File: src/rtl/program_counter_unit.sv
// rtl/program_counter_unit.sv - fetch-stage program counter with return-address stack
// Supports SEQ, BRANCH, JUMP, CALL, RET and VECTOR ops, with a sticky stack error flag.
module program_counter_unit #(
   parameter int unsigned     N            = 16,
   parameter int unsigned     STEP         = 1,
   parameter logic [N-1:0]    RESET_VECTOR = '0,
   parameter int unsigned     DEPTH        = 4,
   localparam int unsigned    CW           = $clog2(DEPTH + 1)
) (
   input  logic          Clock,
   input  logic          Reset_n,
   input  logic          PC_write_data,
   input  logic [2:0]    PC_op,
   input  logic [N-1:0]  PC_target,
   input  logic [N-1:0]  PC_offset,
   output logic [N-1:0]  PC_out,
   output logic [N-1:0]  PC_seq,
   output logic [CW-1:0] Stack_count,
   output logic          Stack_full,
   output logic          Stack_empty,
   output logic          Stack_error
);

   localparam int unsigned AW     = (DEPTH > 1) ? $clog2(DEPTH) : 1;
   localparam logic [N-1:0]  STEP_N = N'(STEP);
   localparam logic [CW-1:0] ONE    = CW'(1);
   localparam logic [CW-1:0] FULL   = CW'(DEPTH);

   localparam logic [2:0] OP_SEQ    = 3'b000;
   localparam logic [2:0] OP_BRANCH = 3'b001;
   localparam logic [2:0] OP_JUMP   = 3'b010;
   localparam logic [2:0] OP_CALL   = 3'b011;
   localparam logic [2:0] OP_RET    = 3'b100;
   localparam logic [2:0] OP_VECTOR = 3'b101;

   logic [N-1:0]  r_pc;
   logic [CW-1:0] r_count;
   logic          r_error;
   logic [N-1:0]  r_stack [2**AW];

   logic [N-1:0]  w_pc_nxt;
   logic [CW-1:0] w_count_nxt;
   logic          w_error_nxt;
   logic          w_push;
   logic          w_full;
   logic          w_empty;
   logic [AW-1:0] w_push_idx;
   logic [AW-1:0] w_top_idx;
   logic [N-1:0]  w_seq;

   assign w_seq      = r_pc + STEP_N;
   assign w_full     = (r_count == FULL);
   assign w_empty    = (r_count == '0);
   assign w_push_idx = r_count[AW-1:0];
   assign w_top_idx  = AW'(r_count - ONE);

   always_comb begin
      w_pc_nxt    = r_pc;
      w_count_nxt = r_count;
      w_error_nxt = r_error;
      w_push      = 1'b0;
      if (PC_write_data) begin
         case (PC_op)
            OP_SEQ:    w_pc_nxt = w_seq;
            OP_BRANCH: w_pc_nxt = r_pc + PC_offset;
            OP_JUMP:   w_pc_nxt = PC_target;
            OP_CALL: begin
               w_pc_nxt = PC_target;
               if (w_full) begin
                  w_error_nxt = 1'b1;
               end else begin
                  w_push      = 1'b1;
                  w_count_nxt = r_count + ONE;
               end
            end
            OP_RET: begin
               if (w_empty) begin
                  // Underflow falls through to the next sequential instruction
                  w_pc_nxt    = w_seq;
                  w_error_nxt = 1'b1;
               end else begin
                  w_pc_nxt    = r_stack[w_top_idx];
                  w_count_nxt = r_count - ONE;
               end
            end
            OP_VECTOR: begin
               w_pc_nxt    = RESET_VECTOR;
               w_count_nxt = '0;
               w_error_nxt = 1'b0;
            end
            default: ;
         endcase
      end
   end

   always_ff @(posedge Clock or negedge Reset_n) begin
      if (!Reset_n) begin
         r_pc    <= RESET_VECTOR;
         r_count <= '0;
         r_error <= 1'b0;
      end else begin
         r_pc    <= w_pc_nxt;
         r_count <= w_count_nxt;
         r_error <= w_error_nxt;
      end
   end

   // Stack storage needs no reset; pushes are suppressed while reset is held
   always_ff @(posedge Clock) begin
      if (w_push && Reset_n) begin
         r_stack[w_push_idx] <= w_seq;
      end
   end

   assign PC_out      = r_pc;
   assign PC_seq      = w_seq;
   assign Stack_count = r_count;
   assign Stack_full  = w_full;
   assign Stack_empty = w_empty;
   assign Stack_error = r_error;

endmodule
File: config.mk
export PLATFORM = ihp-sg13g2
export DESIGN_NAME = program_counter_unit
export DESIGN_NICKNAME = d
export VERILOG_FILES = /design/src/rtl/program_counter_unit.sv
export SDC_FILE = /design/constraint.sdc
export NUM_CORES = 1
export LEC_CHECK = 0
export BUFFER_PORTS_ARGS = -buffer_cell sg13g2_buf_4
export CORE_MARGIN = 30
export CORE_UTILIZATION = 50
export DETAILED_ROUTE_END_ITERATION = 10
export PLACE_DENSITY = 0.82
export SETUP_SLACK_MARGIN = 0.15
export SYNTH_ARGS = -nofsm -noshare
export SYNTH_HDL_FRONTEND = slang
export SYNTH_SLANG_ARGS = --single-unit
File: constraint.sdc
create_clock -name Clock -period 2 [get_ports Clock]
set_input_delay 0.3 -clock Clock [delete_from_list [all_inputs] [get_ports Clock]]
set_output_delay 0.3 -clock Clock [all_outputs]
set_load 0.005 [all_outputs]
==> run metrics <==
synth warn 1; most frequent cells in the layout a21oi_1 (83), nor2_1 (82), buf_4 (77); final core occ 63.6%; io pins 76; CTS tree built; antenna-violating nets left 0; skew final 0.00903 ns; Critical-path top delay cell dfrbpq_2; initial drt markers 331; min-delay worst type input port to async pin; Core Region 0.0180 mm²; clock buffer depth 2; ANT cells 0; area growth from synthesis to layout 23.4%; drt pass-1 iters 4; Initial Util 51.6%; Worst-Margin Slew 0.355 ns; CP required 1.70 ns; via/cell ratio 6.24; # DRC 0; later-pin clock latency in the skew report 0.34 ns; Final min period 1.80 ns; Max-Cap Viols 0; Nets 798; Routed WL per cell 27.4 µm; Final Hold Fails 0; Synth Register Bits 84; commonest non-fill, non-tap cell in the layout a21oi_1; final-report max-slew violation count 0; Clk pin slew, worst setup/hold paths 0.04 ns; critical path class flip-flop to primary output; CP Capture Type primary output; Syn Inst Count 572; Post-Syn Area per Cell 16.2 µm²; Total GRT Usage 7.24%; max-fanout violation count 1; mapped cell area 0.00927 mm²; status finished, violations left; LEAKAGE 484 nW; port buffer count 75; TritonCTS Buffers 17; worst path cell trace nand4_1 -> buf_2 -> nor3_2 -> nand4_1 -> buf_2 -> nor2_1 -> xnor2_1 -> inv_1 -> buf_4; Remaining Overflow, GRT 0; setup TNS 0 ns; Tcrit/Tclk final 90.2%; H-tree depth 4; initial antenna violation count 0; CP Max Fanout 7; hold slack final 0.172 ns; buffer and inverter count on the worst path 4; RSZ-0062 raised after global routing yes; die area 0.0385 mm²; clk root buf buf_4; largest net degree at the start of global routing 17; Slew headroom 85.9%; Worst EP arrival 1.50 ns; slowest cell delay on critical path 0.23 ns; sequential element share of the synthesized area 44.4%; area occupied by multi-input gates 0.00451 mm²; first-pass GRT wire length 32.4 mm; CTS Sinks 84; CP startpoint kind flip-flop; setup violators final 0; share of cells above drive strength 1 15.7%; Netlist cell types 35; f_max 0.554 GHz; delay-heaviest family, CP simple AND/OR/NAND/NOR gates; RePlAce Congestion 0.535; vias in the first global route 4,758; failing checks fanout limit; Die H 196 µm; row count 35; Vias 4,803; Pwr per Cell Area 543 mW/mm²; Routed WL 21.1 mm; Max rail drop VDD 7.09 mV; DP HPWL 17.1 mm; tapcell count 0; Filler Cells Inserted 881; Chip Width 196 µm; Register Area 0.00413 mm²
[worst paths after layout]
| path | slack (ns) | start | end | depth (start not counted) |
|---|---|---|---|---|
| max | 0.20 | PC_out[4] | PC_seq[15] | 9 |
| max reg2reg | 0.28 | PC_out[7] | PC_out[13] | 9 |
| min reg2reg | 0.31 | r_stack[1][10] | r_stack[1][10] | 2 |
| max in group asynchronous | 1.38 | Reset_n | PC_out[2] | 3 |
| min in group Clock | 0.20 | PC_write_data | Stack_error | 3 |
| min | 0.17 | Reset_n | Stack_error | 1 |
[per-stage QoR]
stage | instances | total power, mW | cell area (µm²) | setup slack (ns)
6_report | 770 | 6.21 | 11400 | 0.196
5_1_grt | 770 | 6.50 | 11400 | 0.0360
4_1_cts | 762 | 6.20 | 11300 | 0.0948
3_5_place_dp | 727 | 5.10 | 10800 | 0.170
3_3_place_gp | 727 | 5.01 | 10800 | 0.175
2_1_floorplan | 635 | 4.48 | 9730 | 0.334
[worst reg2reg max path, stage delays in order, from the launching register on]
cell,delay (ns)
dfrbpq_2,0.22
buf_1,0.13
or2_1,0.13
a21o_1,0.13
a221oi_1,0.09
or4_1,0.30
o21ai_1,0.19
a21o_2,0.17
a221oi_1,0.10
nor4_2,0.15
[repair_timing]
action / 4_1_cts / 5_1_grt
pin swaps: 6 / 8
setup buffers: 6 / 8
hold buffers: 0 / 0
gates resized for setup: 2 / 12
gates cloned: 0 / 0
endpoints found under the setup margin: 10 / 12
[synthesized netlist by cell type]
cell type,n,area (µm²)
dfrbpq_1,84,4120
a21oi_1,83,753
nor2_1,83,602
o21ai_1,37,336
inv_1,35,191
buf_1,24,174
nand2_1,23,167
xnor2_1,23,334
a221oi_1,21,305
a22oi_1,17,184
buf_2,16,145
mux4_1,16,610
a21o_1,15,191
nor3_1,10,90.7
and2_1,9,81.6
nand2b_1,9,81.6
or2_1,8,72.6
xor2_1,8,116
nand3_1,7,63.5
nor2b_1,7,63.5
mux2_1,5,90.7
nand3b_1,5,63.5
and4_1,4,58.1
buf_8,4,94.3
and3_1,3,38.1
nand4_1,3,32.7
nor3_2,3,49.0
or3_1,3,38.1
a21o_2,1,14.5
buf_16,1,45.4
buf_4,1,14.5
nor4_2,1,21.8
or2_2,1,10.9
or4_1,1,14.5
tiehi,1,7.26
[where the power goes]
| group | internal, mW | switching [mW] |
|---|---|---|
| registers | 3.15 | 0.293 |
| clock network | 0.621 | 0.456 |
| logic | 0.865 | 0.833 |
[final cells by class]
cell class                      count  area share (%)
Multi-Input combinational cell    406            39.4
Clock inverter                     12           0.571
Inverter                           35            1.68
Timing Repair Buffer              152            14.7
Sequential cell                    84            36.1
Tie cell                           64            4.06
Clock buffer                       17            3.43
[state kept, by name, summed over array words and instances (netlist names)]
register,count
PC_out,16
Stack_error,1
r_stack,64
Stack_count,3
[kinds of logic after synthesis]
kind of cell	Yosys count	synth area share [%]
buffers and inverters	81	7.16
flip-flops	84	44.4
XOR/XNOR	31	4.85
multiplexers	21	7.56
other	1	0.0783
AND/OR/NAND/NOR	180	16.7
AO/OA/AOI/OAI	174	19.2
[routing by layer]
metal / global-route usage (%) / up-vias / routed length, µm / share of wire [%]
Metal1: - / 2411 / - / -
Metal3: 10.7 / 183 / 8540 / 41
Metal2: 19.0 / 2203 / 11500 / 55
Metal4: 0.204 / 6 / 971 / 4.6
Metal5: 0 / - / 46 / 0.22
Note: power is estimated with default switching activity, not from simulation.
